File: src/rtl/seven_seg_scan_ctrl_if.sv
// Signal bundle between the digit-value producer and the seven-segment scan controller.
// The master drives the BCD word and requests; the slave (controller) drives the display pins.
interface seven_seg_scan_ctrl_if #(
  parameter int NUM_DIGITS = 4
);
  logic                    enable;
  logic [4*NUM_DIGITS-1:0] digit_data;
  logic [NUM_DIGITS-1:0]   dp_in;
  logic [6:0]              seg;
  logic                    dp;
  logic [NUM_DIGITS-1:0]   an;
  logic                    frame_done;

  modport master (
    output enable, digit_data, dp_in,
    input  seg, dp, an, frame_done
  );

  modport slave (
    input  enable, digit_data, dp_in,
    output seg, dp, an, frame_done
  );
endinterface

File: src/rtl/seven_seg_scan_ctrl.sv
// Time-multiplexed scan controller for a multi-digit seven-segment display with blanking gaps.
// Optional leading-zero suppression is compiled in with SEVEN_SEG_LEADING_ZERO_BLANK_EN.
module seven_seg_scan_ctrl #(
  parameter int NUM_DIGITS   = 4,
  parameter int DIGIT_CYCLES = 100000,
  parameter int BLANK_CYCLES = 1000
) (
  input  logic                 clk,
  input  logic                 rst_n,
  seven_seg_scan_ctrl_if.slave bus
);

  localparam int MAX_CYCLES = (DIGIT_CYCLES > BLANK_CYCLES) ? DIGIT_CYCLES : BLANK_CYCLES;
  localparam int CNT_W      = (MAX_CYCLES > 1) ? $clog2(MAX_CYCLES) : 1;
  localparam int IDX_W      = (NUM_DIGITS > 1) ? $clog2(NUM_DIGITS) : 1;

  localparam logic [CNT_W-1:0] DIGIT_LAST = CNT_W'(DIGIT_CYCLES - 1);
  localparam logic [CNT_W-1:0] BLANK_LAST = CNT_W'(BLANK_CYCLES - 1);
  localparam logic [IDX_W-1:0] LAST_IDX   = IDX_W'(NUM_DIGITS - 1);

  typedef enum logic [1:0] {
    S_IDLE  = 2'd0,
    S_BLANK = 2'd1,
    S_ON    = 2'd2
  } state_e;

  state_e                  state_q, state_d;
  logic [IDX_W-1:0]        idx_q, idx_d;
  logic [CNT_W-1:0]        cnt_q, cnt_d;
  logic [4*NUM_DIGITS-1:0] snap_data_q, snap_data_d;
  logic [NUM_DIGITS-1:0]   snap_dp_q, snap_dp_d;
  logic [6:0]              seg_q, seg_d;
  logic                    dp_q, dp_d;
  logic [NUM_DIGITS-1:0]   an_q, an_d;
  logic                    frame_done_q, frame_done_d;
  logic                    take_snap;

  // Active-low {a,b,c,d,e,f,g}; non-BCD codes render as a blank digit.
  function automatic logic [6:0] seg_decode(input logic [3:0] nib);
    case (nib)
      4'd0:    seg_decode = 7'b0000001;
      4'd1:    seg_decode = 7'b1001111;
      4'd2:    seg_decode = 7'b0010010;
      4'd3:    seg_decode = 7'b0000110;
      4'd4:    seg_decode = 7'b1001100;
      4'd5:    seg_decode = 7'b0100100;
      4'd6:    seg_decode = 7'b0100000;
      4'd7:    seg_decode = 7'b0001111;
      4'd8:    seg_decode = 7'b0000000;
      4'd9:    seg_decode = 7'b0000100;
      default: seg_decode = 7'b1111111;
    endcase
  endfunction

`ifdef SEVEN_SEG_LEADING_ZERO_BLANK_EN
  logic [IDX_W-1:0] msd_q, msd_d;

  // Most significant non-zero digit; 0 when the whole word is zero so digit 0 always shows.
  function automatic logic [IDX_W-1:0] find_msd(input logic [4*NUM_DIGITS-1:0] data);
    find_msd = '0;
    for (int i = 0; i < NUM_DIGITS; i++) begin
      if (data[4*i +: 4] != 4'd0) find_msd = IDX_W'(i);
    end
  endfunction
`endif

  always_comb begin
    // NOTE: every variable gets a default before the case so no path can infer a latch.
    state_d      = state_q;
    idx_d        = idx_q;
    cnt_d        = cnt_q;
    snap_data_d  = snap_data_q;
    snap_dp_d    = snap_dp_q;
    frame_done_d = 1'b0;
    take_snap    = 1'b0;
    seg_d        = 7'b1111111;
    dp_d         = 1'b1;
    an_d         = '1;

    unique case (state_q)
      S_IDLE: begin
        if (bus.enable) begin
          take_snap = 1'b1;
          idx_d     = '0;
          cnt_d     = '0;
          state_d   = S_BLANK;
        end
      end
      S_BLANK: begin
        if (cnt_q == BLANK_LAST) begin
          cnt_d   = '0;
          state_d = S_ON;
        end else begin
          cnt_d = cnt_q + 1'b1;
        end
      end
      S_ON: begin
        if (cnt_q == DIGIT_LAST) begin
          cnt_d = '0;
          if (idx_q != LAST_IDX) begin
            idx_d   = idx_q + 1'b1;
            state_d = S_BLANK;
          end else begin
            idx_d        = '0;
            frame_done_d = 1'b1;
            if (bus.enable) begin
              take_snap = 1'b1;
              state_d   = S_BLANK;
            end else begin
              state_d = S_IDLE;
            end
          end
        end else begin
          cnt_d = cnt_q + 1'b1;
        end
      end
      default: state_d = S_IDLE;
    endcase

    if (take_snap) begin
      snap_data_d = bus.digit_data;
      snap_dp_d   = bus.dp_in;
    end

`ifdef SEVEN_SEG_LEADING_ZERO_BLANK_EN
    msd_d = msd_q;
    if (take_snap) msd_d = find_msd(bus.digit_data);
`endif

    // Pins are driven from the next state so anode and segments switch on the same edge.
    if (state_d == S_ON) begin
      an_d[idx_d] = 1'b0;
      seg_d       = seg_decode(snap_data_d[{idx_d, 2'b00} +: 4]);
      dp_d        = ~snap_dp_d[idx_d];
`ifdef SEVEN_SEG_LEADING_ZERO_BLANK_EN
      if (idx_d > msd_d) seg_d = 7'b1111111;
`endif
    end
  end

  // NOTE: sequential state uses non-blocking assignments so all registers update together.
  always_ff @(posedge clk or negedge rst_n) begin
    if (!rst_n) begin
      state_q      <= S_IDLE;
      idx_q        <= '0;
      cnt_q        <= '0;
      snap_data_q  <= '0;
      snap_dp_q    <= '0;
      seg_q        <= 7'b1111111;
      dp_q         <= 1'b1;
      an_q         <= '1;
      frame_done_q <= 1'b0;
    end else begin
      state_q      <= state_d;
      idx_q        <= idx_d;
      cnt_q        <= cnt_d;
      snap_data_q  <= snap_data_d;
      snap_dp_q    <= snap_dp_d;
      seg_q        <= seg_d;
      dp_q         <= dp_d;
      an_q         <= an_d;
      frame_done_q <= frame_done_d;
    end
  end

`ifdef SEVEN_SEG_LEADING_ZERO_BLANK_EN
  always_ff @(posedge clk or negedge rst_n) begin
    if (!rst_n) msd_q <= '0;
    else        msd_q <= msd_d;
  end
`endif

  assign bus.seg        = seg_q;
  assign bus.dp         = dp_q;
  assign bus.an         = an_q;
  assign bus.frame_done = frame_done_q;

endmodule

File: src/flat_wrapper.sv
// flat-port wrapper written by rule: the top's interface ports become plain ports
module seven_seg_scan_ctrl_flat 
#(
  parameter int NUM_DIGITS   = 4,
  parameter int DIGIT_CYCLES = 100000,
  parameter int BLANK_CYCLES = 1000
)
  (clk, rst_n, bus_enable, bus_digit_data, bus_dp_in, bus_seg, bus_dp, bus_an, bus_frame_done);
  seven_seg_scan_ctrl_if #(.NUM_DIGITS(NUM_DIGITS)) bus_i ();
  input  logic clk;
  input  logic rst_n;
  input wire logic [$bits(bus_i.enable)-1:0] bus_enable;
  input wire logic [$bits(bus_i.digit_data)-1:0] bus_digit_data;
  input wire logic [$bits(bus_i.dp_in)-1:0] bus_dp_in;
  output wire logic [$bits(bus_i.seg)-1:0] bus_seg;
  output wire logic [$bits(bus_i.dp)-1:0] bus_dp;
  output wire logic [$bits(bus_i.an)-1:0] bus_an;
  output wire logic [$bits(bus_i.frame_done)-1:0] bus_frame_done;
  assign bus_i.enable = bus_enable;
  assign bus_i.digit_data = bus_digit_data;
  assign bus_i.dp_in = bus_dp_in;
  assign bus_seg = bus_i.seg;
  assign bus_dp = bus_i.dp;
  assign bus_an = bus_i.an;
  assign bus_frame_done = bus_i.frame_done;
  seven_seg_scan_ctrl #(.NUM_DIGITS(NUM_DIGITS), .DIGIT_CYCLES(DIGIT_CYCLES), .BLANK_CYCLES(BLANK_CYCLES)) u_core (.clk(clk), .rst_n(rst_n), .bus(bus_i));
endmodule
File: config.mk
export PLATFORM = ihp-sg13g2
export DESIGN_NAME = seven_seg_scan_ctrl_flat
export DESIGN_NICKNAME = d
export VERILOG_FILES = /design/src/rtl/seven_seg_scan_ctrl_if.sv /design/src/rtl/seven_seg_scan_ctrl.sv /design/src/flat_wrapper.sv
export SDC_FILE = /design/constraint.sdc
export NUM_CORES = 1
export LEC_CHECK = 0
export CORE_MARGIN = 24
export CORE_UTILIZATION = 50
export DETAILED_ROUTE_END_ITERATION = 8
export DONT_BUFFER_PORTS = 1
export GPL_ROUTABILITY_DRIVEN = 1
export PLACE_DENSITY = 0.79
export SLEW_MARGIN = 20
export SYNTH_ARGS = -nofsm -noshare
export SYNTH_HDL_FRONTEND = slang
export SYNTH_SLANG_ARGS = --single-unit
File: constraint.sdc
create_clock -name clk -period 1.94 [get_ports clk]
set_input_delay 0.291 -clock clk [delete_from_list [all_inputs] [get_ports clk]]
set_output_delay 0.291 -clock clk [all_outputs]
set_load 0.03 [all_outputs]
Yosys cells after proc, flatten, opt, wreduce, memory -nomap -nowiden. Memories as Yosys holds them, arrays and structs flattened. Index checks and enable logic that the tools add are counted.

Add/subtract/negate cells: 2. $mul: 0. Divide/modulo/power cells: 0. Order comparisons: 2. Equality and inequality tests: 7. Shift-type cells: 1. Muxes and demuxes: 30. Bitwise logic cells: 2. Reduce and logical (&&, ||, !) cells: 4.

Operators with widths (count): $mux 17 (3); $pmux 17 s3 (1); $add 17x1->17 const B (1); $eq 17x10->1 const B (1); $eq 17x17->1 const B (1); $mux 16 (1); $shiftx 16x5->4 (1); $mux 2 (7); $mux 1 (10); $mux 4 (2); $mux 7 (1); $pmux 2 s3 (1); $eq 2x2->1 const B (2); $ne 2x2->1 const B (2); $not 4->4 (1); $pmux 2 s2 (1); $lt 2x3->1 const B (1); $reduce_bool 3->1 (1); $add 2x1->2 const B (1); $bmux 1 s2 (1); $demux 1 s2 (1); $eq 2x1->1 const B (1); $ge 2x1->1 const B (1); $logic_not 2->1 (1); 4 further kinds (4).

Flip-flop bits (word level): 54. Bits in latches: 0. RAM bits: 0. ROM bits: 112. Bits of input ports: 23. Output and inout port bits: 13. Logic and storage cells: 58. Memories kept: 1.

Memories: (no name shown) (words 16, bits a word 7, rd ports 1, clocked after memory_dff 0, wr ports 0, RTL line seven_seg_scan_ctrl.sv:40) `case (nib)`.

Longest topological paths before layout. Gate-level depths: netlist (run 1).

Depth in word-level cells: 10. Gate-level depth with buffers: 12. Depth with buffers taken out: 8.

Worst setup path after synthesis (run 1). OpenSTA, ideal clock, no wires.

Kind: register to register. Start: register u_core.cnt_q[0]. End: register u_core.seg_q[3], in the netlist u_core.bus.seg[3]. Library setup time: 0.138 ns. Data arrival time: 1.656 ns. Path slack: 0.146 ns. Stages on the path, launching flop included: 12. Path buffers: 3. Cells stage by stage: dfrbpq_1 and4_2 and3_1 buf_8 nand4_1 buf_4 buf_16 a221oi_1 mux4_1 and2_2 nand2_2 a221oi_1.

Cells in the longest elaborated chain, start to end: 7. Elaborated cells between the ends (all ways): 14.

Ends and longest elaborated chain: start: declaration (RTL line seven_seg_scan_ctrl.sv:29) `logic [CNT_W-1:0] cnt_q, cnt_d;`; start signal: assignment (RTL line seven_seg_scan_ctrl.sv:156) `cnt_q <= cnt_d;`; $eq 17x17->1 (RTL line seven_seg_scan_ctrl.sv:98) `if (cnt_q == DIGIT_LAST) begin`; $mux 1 (RTL line seven_seg_scan_ctrl.sv:98); $pmux 1 s2 (RTL line seven_seg_scan_ctrl.sv:80) `unique case (state_q)`; $mux 16 (RTL line seven_seg_scan_ctrl.sv:120) `if (take_snap) begin`; $shiftx 16x5->4 (RTL line seven_seg_scan_ctrl.sv:133) `seg_d = seg_decode(snap_data_d[{idx_d, 2'b00} +: 4]);`; $mem_v2 16x7; $mux 7 * (RTL line seven_seg_scan_ctrl.sv:131) `if (state_d == S_ON) begin`; end signal: assignment (RTL line seven_seg_scan_ctrl.sv:159) `seg_q <= seg_d;`; end: declaration (RTL line seven_seg_scan_ctrl.sv:32) `logic [6:0] seg_q, seg_d;`.

Every way passes the cells marked *; elsewhere a longest branch is shown, timed or not. A chain may end at the register's enable or synchronous reset.

Worst setup path after layout (run 1).
Start: register u_core.cnt_q[2]. End: register u_core.seg_q[6], in the netlist u_core.bus.seg[6].

The elaborated chain is that of the path after synthesis.

==> metrics.txt, run 1 <==
H-tree depth=3; DR WL/cell=26.5 um; WP depth=11; cell breakdown of the critical path=and4_2 -> nand3_1 -> buf_2 -> buf_2 -> nor4_1 -> a221oi_1 -> mux4_1 -> buf_1 -> o21ai_1 -> nand2_1 -> a21oi_2; top-count cell post-synth=dfrbpq_1; switching part of the total=21.4%; Die Y=157 um; Setup crit end kind=flip-flop; number of diodes=0; initial core utilization=51.6%; Hold Buf Count CTS=0; Final Max Slew Viols=0; Post-Synthesis Net Count=380; post-detailed-routing wire length=11200 um; Final setup viols=1; crit-path most repeated cell=buf_2; status=finished with violations; max-fanout violation count=0; synthesized cell area=5920 um^2; Mapped Avg Cell Area=16.6 um^2; Synth area leaders=dfrbpq_1 (45%), nor2b_1 (6.0%), a221oi_1 (5.6%); initial antenna violation count=0; post-layout min period=1.97 ns; setup ws final=-0.0251 ns; Post-DP Area=5920 um^2; nets=445; Rows=28; cell area after layout=6460 um^2; antenna viol nets, final=0; skew final=0.00887 ns; Detailed Place HPWL=7920 um; first-pass GRT wire length=16900 um; Worst slew margin=86.1%; worst skew pair latency=0.24 ns; NetSw=616 uW; CTS tree=done; failing checks=negative setup slack; drt first pass iters=4; worst-path maximum fanout=8; Cell variety after synth=35; Max Clock Freq=509 MHz; total grt overflow=0; Synth Register Bits=54; initial drt markers=194; Final Hold Vio Count=0; Yosys warning count=1; Clk pwr share=14.2%; RSZ-0062 raised after global routing=true; Seq/Total Area, Yosys=44.7%; worst hold margin=0.156 ns; total power=2880 uW; clk sinks=54; Comb pwr share=22.2%; CTS clock-pin slew for the worst setup and hold paths=0.05 ns; Clock Root Buffer=buf_4; Via-to-Cell Ratio=6.77; worst path bufs/invs=3; Layout area overhead=9.04%; Leak=0.342 uW; Worst Hold Class=in -> async; ratio of cells with drive above 1 in the final layout=13.0%; All-Layer GR Usage=6.03%; post-synth top area cell=dfrbpq_1; Via Count=2857; Pwr Density=446 nW/um^2; CP top delay family=simple AND/OR/NAND/NOR gates; WP data required=2.05 ns; Worst EP arrival=2.07 ns; final worst path period share=101%; Post-Syn Instances=357; Crit Path Category=reg -> reg; Critical Path Source Type=flip-flop; Post-synth top flop=dfrbpq_1; slowest stage delay, CP=0.29 ns; DRC=0; vias in the first global route=2709; Core Footprint=11500 um^2; Taps Inserted=0; Reg power frac=63.6%; Slew @ Worst Pin=0.348 ns; total CTS buffers=9; Die Area=24600 um^2; top post-synthesis cells by count=dfrbpq_1 (54), nor2b_1 (39), inv_1 (37); CP max stage cell=mux4_1; FF-to-FF path depth=11; port buffer count=0; CTS max path bufs=2; Max Cap Viol=0; VDD IR max=5580 uV; pin count of the biggest net entering global routing=55; routability cong.=0.475; P_int=2260 uW; top cell type's share of synthesized area=44.7%; IO Pins=36; die width=157 um
[per-layer routing]
metal	global-route usage [%]	part of all wire [%]	vias to the layer above	wire (um)
Metal1	-	-	1430	-
Metal2	15.0	51	1310	5660
Metal3	9.58	44	113	4880
Metal4	0.112	5.2	4	583
Metal5	0	0.47	-	52
[area by class of cell]
class / count / area [um^2]
clock buffers: 9 / 131
fillers: 633 / 5030
flip-flops and latches: 54 / 2660
inverters: 37 / 203
clock inverters: 2 / 10.9
multi-input cells: 242 / 2790
repair buffers: 78 / 668
[stage by stage]
stage / worst slack [ns] / cells / setup TNS, ns / utilization, %
2_1_floorplan: 0.146 / 357 / 0 / -
5_1_grt: -0.130 / 422 / -0.533 / 56.2
3_5_place_dp: -0.0176 / 382 / -0.0245 / 51.5
3_3_place_gp: 0.0442 / 382 / 0 / 51.5
4_1_cts: 0.00241 / 400 / 0 / 53.3
6_report: -0.0251 / 422 / -0.0251 / 56.2
[path summary, 6_finish.rpt]
check	end	slack [ns]	from
min in group clk	u_core.snap_dp_q[0]$_DFF_PN0_	0.20	bus_dp_in[0]
worst max register to register	u_core.bus.seg[6]$_DFF_PN1_	-0.03	u_core.cnt_q[2]$_DFFE_PN0P_
max in group asynchronous	u_core.cnt_q[12]$_DFFE_PN0P_	1.75	rst_n
worst max-delay path	u_core.bus.seg[6]$_DFF_PN1_	-0.03	u_core.cnt_q[2]$_DFFE_PN0P_
worst min-delay path	u_core.snap_data_q[5]$_DFF_PN0_	0.16	rst_n
worst min register to register	u_core.cnt_q[10]$_DFFE_PN0P_	0.34	u_core.cnt_q[10]$_DFFE_PN0P_
[flip-flops by register name, summed over array words and instances (netlist names)]
signal	cells
u_core.bus.an	4
u_core.bus.dp	1
u_core.bus.frame_done	1
u_core.bus.seg	7
u_core.cnt_q	17
u_core.idx_q	2
u_core.snap_data_q	16
u_core.snap_dp_q	4
u_core.state_q	2
[timing repair]
action / 4_1_cts / 5_1_grt
setup buffers: 7 / 22
resized for setup: 2 / 34
pin swaps: 7 / 17
endpoints found under the setup margin: 4 / 7
[kinds of logic (layout without fill, tap and decap cells)]
logic type / after synthesis / in the layout / synth area share, %
flip-flops: 54 / 54 / 44.7
AND/OR/NAND/NOR: 160 / 160 / 25.1
XOR/XNOR: 16 / 16 / 3.92
multiplexers: 12 / 12 / 6.04
AO/OA/AOI/OAI: 54 / 54 / 10.5
buffers and inverters: 61 / 126 / 9.72
[cell usage in the layout (no fill, tap or decap), types with 8 or more instances in the layout]
cell type | Yosys | final
a21oi_1 | 13 | 11
a221oi_1 | 23 | 23
buf_1 | 8 | 60
buf_2 | 2 | 12
buf_4 | 4 | 11
dfrbpq_1 | 54 | 48
inv_1 | 37 | 38
nand2_1 | 19 | 18
nand3_1 | 24 | 24
nor2_1 | 27 | 27
nor2b_1 | 39 | 38
nor4_1 | 17 | 12
nor4_2 | 3 | 8
o21ai_1 | 15 | 15
xnor2_1 | 9 | 9
[power groups by stage]
| stage | registers (uW) | clock network [uW] | logic (uW) |
|---|---|---|---|
| 3_5_place_dp | 1840 | 0 | 535 |
| 2_1_floorplan | 1830 | 0 | 419 |
| 6_report | 1830 | 410 | 639 |
| 5_1_grt | 1840 | 456 | 708 |
| 4_1_cts | 1820 | 421 | 544 |
| 3_3_place_gp | 1840 | 0 | 513 |
No activity file was read; power rests on OpenSTA's default activity.
==> inputs of run 2 (changes only) <==
Settings changed: BUFFER_PORTS_ARGS from default to -buffer_cell sg13g2_buf_4, DONT_BUFFER_PORTS 1 to default, GPL_TIMING_DRIVEN from default to 0, PLACE_DENSITY 0.79 to 0.83.
==> metrics.txt, run 2 (same netlist as run 1, synthesis figures left out) <==
WP data required=2.08 ns (+0.03 ns); crit-path most repeated cell=buf_1; post-detailed-routing wire length=12900 um (+15%); antenna viol nets, final=0 (unchanged); Hold Buf Count CTS=0 (unchanged); cell breakdown of the critical path=nor4_2 -> and4_2 -> nand4_1 -> buf_4 -> buf_16 -> buf_16 -> a221oi_1 -> buf_1 -> buf_1 -> buf_1 -> buf_1 -> buf_1 -> buf_1 -> buf_1 -> buf_1 -> buf_1 -> inv_1; worst-path maximum fanout=8 (unchanged); post-layout min period=2.04 ns (+0.0739 ns); Worst Hold Class=in -> reg; Die Area=24600 um^2 (unchanged); IO Pins=36 (unchanged); port buffer count=35 (+35); Leak=0.312 uW (-8.9%); max-fanout violation count=0 (unchanged); DR WL/cell=27.2 um (+2.8%); Final Max Slew Viols=0 (unchanged); Via Count=3138 (+9.8%); RSZ-0062 raised after global routing=true; DRC=0 (unchanged); Die Y=157 um (unchanged); Slew @ Worst Pin=0.289 ns (-0.0589 ns); failing checks=negative setup slack; routability cong.=0.467 (-1.7%); Core Footprint=11500 um^2 (unchanged); die width=157 um (unchanged); worst skew pair latency=0.24 ns (about the same); Via-to-Cell Ratio=6.62 (-2.2%); CTS clock-pin slew for the worst setup and hold paths=0.05 ns (about the same); final worst path period share=105% (+3.8 points); Final setup viols=6 (+5); Critical Path Source Type=flip-flop; Final Hold Vio Count=0 (unchanged); All-Layer GR Usage=6.87% (+0.85 points); Max Cap Viol=0 (unchanged); hold_sp=bus_dp_in[2]; total power=2970 uW (+3.1%); skew final=0.0103 ns (+0.00144 ns); Worst EP arrival=2.17 ns (+0.10 ns); CP startpoint=u_core.cnt_q[12]$_DFFE_PN0P_; Layout area overhead=23.8%; CTS max path bufs=2 (unchanged); Largest register FFs=17 (unchanged); Final Util=63.8% (+7.6 points); total grt overflow=0 (unchanged); total CTS buffers=9 (unchanged); Rows=28 (unchanged); Taps Inserted=0 (unchanged); Setup crit end kind=flip-flop; fill cell count=542 (-14%); Max Clock Freq=490 MHz (-3.6%); CP max stage cell=and4_2; nets=497 (+12%); vias in the first global route=2965 (+9.4%); H-tree depth=3 (unchanged); setup ws final=-0.0990 ns (-0.0739 ns); pin count of the biggest net entering global routing=9 (-84%); initial drt markers=325 (+68%); first-pass GRT wire length=19200 um (+14%); clk sinks=54 (unchanged); Clock Root Buffer=buf_4; drt first pass iters=5 (+1); Crit Path Category=reg -> reg; Pwr Density=405 nW/um^2 (-9.2%); RR Startpoint=u_core.cnt_q[12]$_DFFE_PN0P_; Detailed Place HPWL=8950 um (+13%); Biggest register=u_core.cnt_q; ratio of cells with drive above 1 in the final layout=21.9% (+8.9 points); status=finished with violations; commonest non-fill, non-tap cells in the layout=buf_1 (66), buf_4 (49), dfrbpq_1 (46), nor2b_1 (38), inv_1 (37); Worst slew margin=88.5% (+2.3 points); initial core utilization=51.6% (unchanged); initial antenna violation count=0 (unchanged); slowest stage delay, CP=0.23 ns (-0.06 ns); commonest non-fill, non-tap cell in the layout=buf_1; VDD IR max=4500 uV (-20%); CTS tree=done; number of diodes=0 (unchanged)
-- run 2: critical path, delay by kind of cell, from the launching register on --
family,cells,cell delay (ns)
compound gates,1,0.21
simple gates,3,0.55
flops,1,0.20
buf+inv,13,0.98
-- run 2: area by class of cell --
type                       count  area [um^2]  share of cell area, %
buffer                        22          352                   4.80
timing repair buffer         108         1150                   15.7
sequential                    54         2660                   36.3
clock inverter                 2         10.9                  0.149
inverter                      37          209                   2.85
clock buffer                   9          131                   1.78
multi-input combinational    242         2810                   38.4
-- run 2: routing by layer --
metal / vias to the layer above / wire (um) / global-route usage, %
Metal4: 2 / 1240 / 0.431
Metal5: - / 5 / 0
Metal3: 212 / 5360 / 10.2
Metal1: 1539 / - / -
Metal2: 1385 / 6290 / 17.8
-- run 2: worst paths after layout --
kind	slack (ns)	cells after the start	to
max	-0.1	17	u_core.snap_data_q[11]$_DFF_PN0_
min in group asynchronous	0.60	3	u_core.cnt_q[1]$_DFFE_PN0P_
max in group asynchronous	0.98	4	u_core.snap_dp_q[0]$_DFF_PN0_
min reg2reg	0.32	2	u_core.cnt_q[14]$_DFFE_PN0P_
max reg2reg	-0.1	17	u_core.snap_data_q[11]$_DFF_PN0_
min	0.26	2	u_core.snap_dp_q[2]$_DFF_PN0_
-- run 2: repair_timing --
action,in CTS,in global routing
pin swaps,17,16
cloned,0,0
setup buffers,22,24
resized for setup,31,14
setup endpoints to repair,8,9
-- run 2: metrics by stage --
| stage | TNS [ns] | hold slack, ns | setup WS [ns] | cell area, um^2 | std cells |
|---|---|---|---|---|---|
| after floorplan | 0 | 0.284 | 0.146 | 5920 | 357 |
| after global placement | -0.611 | 0.302 | -0.158 | 6430 | 392 |
| after detailed placement | -2.04 | 0.315 | -0.346 | 6640 | 421 |
| after CTS | -0.0234 | 0.255 | -0.0151 | 7110 | 454 |
| after global routing | -1.18 | 0.240 | -0.245 | 7330 | 474 |
| final | -0.316 | 0.263 | -0.0990 | 7330 | 474 |
-- run 2: report_power, final --
part | switching (uW) | total, uW | internal, uW
logic | 364 | 730 | 366
clock network | 236 | 410 | 174
registers | 61.6 | 1830 | 1770
total | 662 | 2970 | 2310
==> inputs of run 3 (changes only) <==
Settings changed: TNS_END_PERCENT from default to 10.
==> metrics.txt, run 3 (same netlist as run 1, synthesis figures left out) <==
Hold Path Depth=2 (unchanged); first-pass GRT wire length=19300 um (+0.64%); total power=2930 uW (-1.5%); Worst Hold Class=in -> reg; Die Area=24600 um^2 (unchanged); initial antenna violation count=0 (unchanged); total grt overflow=0 (unchanged); Max Clock Freq=502 MHz (+2.3%); Setup crit end kind=flip-flop; worst-path maximum fanout=8 (unchanged); Leak=0.318 uW (+2.1%); port buffer count=35 (unchanged); routability cong.=0.467 (unchanged); number of diodes=0 (unchanged); Storage cell area=2660 um^2 (unchanged); H-tree depth=3 (unchanged); pin count of the biggest net entering global routing=9 (unchanged); Slew @ Worst Pin=0.288 ns (-0.000645 ns); Hold EP=u_core.snap_dp_q[1]$_DFF_PN0_; Layout area overhead=21.1%; ratio of cells with drive above 1 in the final layout=20.9% (-1.1 points); DRC=0 (unchanged); Rows=28 (unchanged); Final Max Slew Viols=0 (unchanged); initial drt markers=343 (+5.5%); Crit Path Category=reg -> reg; Hold Buf Count CTS=0 (unchanged); RSZ-0062 raised after global routing=true; Taps Inserted=0 (unchanged); Largest register FFs=17 (unchanged); failing checks=negative setup slack; Place WS=-0.346 ns (unchanged); Multi-input gate area=2760 um^2 (-1.8%); WP data required=2.04 ns (-0.04 ns); clk sinks=54 (unchanged); Final setup viols=4 (-2); Die Y=157 um (unchanged); All-Layer GR Usage=6.93% (+0.057 points); initial core utilization=51.6% (unchanged); post-layout min period=1.99 ns (-0.0467 ns); Worst slew margin=88.5% (about the same); Final Hold Vio Count=0 (unchanged); DR WL/cell=26.7 um (-1.8%); status=finished with violations; RR Startpoint=u_core.cnt_q[12]$_DFFE_PN0P_; skew final=0.00998 ns (-0.000325 ns); Pwr Density=408 nW/um^2 (+0.79%); Biggest register=u_core.cnt_q; flop2flop setup slack=-0.05 ns (+0.05 ns); nets=483 (-2.8%); Via Count=3082 (-1.8%); final worst path period share=103% (-2.4 points); worst skew pair latency=0.24 ns (about the same); drt first pass iters=5 (unchanged); Worst EP arrival=2.09 ns (-0.08 ns); post-detailed-routing wire length=12300 um (-4.7%); FF-to-FF path depth=12 (-5); die width=157 um (unchanged); Detailed Place HPWL=8950 um (unchanged); VDD IR max=4410 uV (-2.0%); max-fanout violation count=0 (unchanged); Final Util=62.4% (-1.4 points); commonest non-fill, non-tap cells in the layout=buf_1 (53), buf_4 (51), dfrbpq_1 (46), nor2b_1 (38), inv_1 (38); commonest non-fill, non-tap cell in the layout=buf_1; Critical Path Source Type=flip-flop; Via-to-Cell Ratio=6.70 (+1.2%); CTS clock-pin slew for the worst setup and hold paths=0.06 ns (about the same); hold_sp=bus_dp_in[1]; setup ws final=-0.0523 ns (+0.0467 ns); CP startpoint=u_core.cnt_q[12]$_DFFE_PN0P_; Core Footprint=11500 um^2 (unchanged); CTS max path bufs=2 (unchanged); Max Cap Viol=0 (unchanged); antenna viol nets, final=0 (unchanged); vias in the first global route=2986 (+0.71%); r2r endpoint=u_core.bus.seg[5]$_DFF_PN1_; CTS tree=done; Clock Root Buffer=buf_4; fill cell count=565 (+4.2%); total CTS buffers=9 (unchanged); IO Pins=36 (unchanged)
==> run 3: changes by cell type in the layout (fill, tap and decap cells not counted), moves of 2 or more <==
cell,delta
buf_1,-13
nor4_1,+3
nor4_2,-3
a21oi_1,+2
a21oi_2,-2
buf_2,-2
buf_4,+2
==> run 3: final cells by class <==
| type | instances | area share [%] |
|---|---|---|
| Inverter | 37 | 2.84 |
| Clock buffer | 9 | 1.82 |
| Multi-Input combinational cell | 242 | 38.6 |
| Sequential cell | 54 | 37.1 |
| Timing Repair Buffer | 92 | 14.3 |
| Clock inverter | 2 | 0.152 |
| Buffer | 24 | 5.22 |
==> run 3: how the worst max path moves through the flow <==
stage / endpoint / slack [ns] / cells past startpoint
after detailed placement: u_core.bus.seg[3]$_DFF_PN1_ / -0.35 / 13
final: u_core.bus.seg[5]$_DFF_PN1_ / -0.05 / 12
after CTS: u_core.bus.seg[3]$_DFF_PN1_ / -0.06 / 12
after global routing: u_core.bus.seg[3]$_DFF_PN1_ / -0.19 / 11
after global placement: u_core.bus.seg[3]$_DFF_PN1_ / -0.16 / 10
after floorplan: u_core.bus.seg[3]$_DFF_PN1_ / 0.15 / 11
==> run 3: per-layer routing <==
metal   GRT usage [%]  wire [um]  vias up
Metal3           10.3       5150      199
Metal4          0.599       1010        6
Metal2           17.8       6120     1367
Metal5              0         16        -
Metal1              -          -     1510
==> run 3: timing repair <==
action	in CTS	in global routing
setup buffers	21	7
pin swaps	13	9
setup endpoints to repair	8	9
resized for setup	27	7
==> run 3: critical path, cell delays in order (launching register included) <==
cell and delay [ns]:
dfrbpq_2 0.20, nor4_2 0.21, and4_2 0.24, nand4_1 0.12, buf_4 0.12, buf_16 0.07, buf_16 0.07, a221oi_1 0.18
mux4_1 0.29, buf_8 0.11, xnor2_1 0.10, nand2_1 0.08, a21oi_1 0.07
==> run 3: metrics by stage <==
step	setup TNS [ns]	instances	cell area, um^2	hold WS (ns)
floorplan	0	357	5920	0.284
CTS	-0.0685	453	7060	0.255
global route	-0.921	460	7170	0.240
finish	-0.136	460	7170	0.263
detailed placement	-2.04	421	6640	0.315
global placement	-0.611	392	6430	0.302
==> run 3: report_power, final <==
group	internal [uW]	switching, uW	total, uW
logic	347	344	691
registers	1770	60.7	1830
clock network	174	232	407
total	2290	637	2930
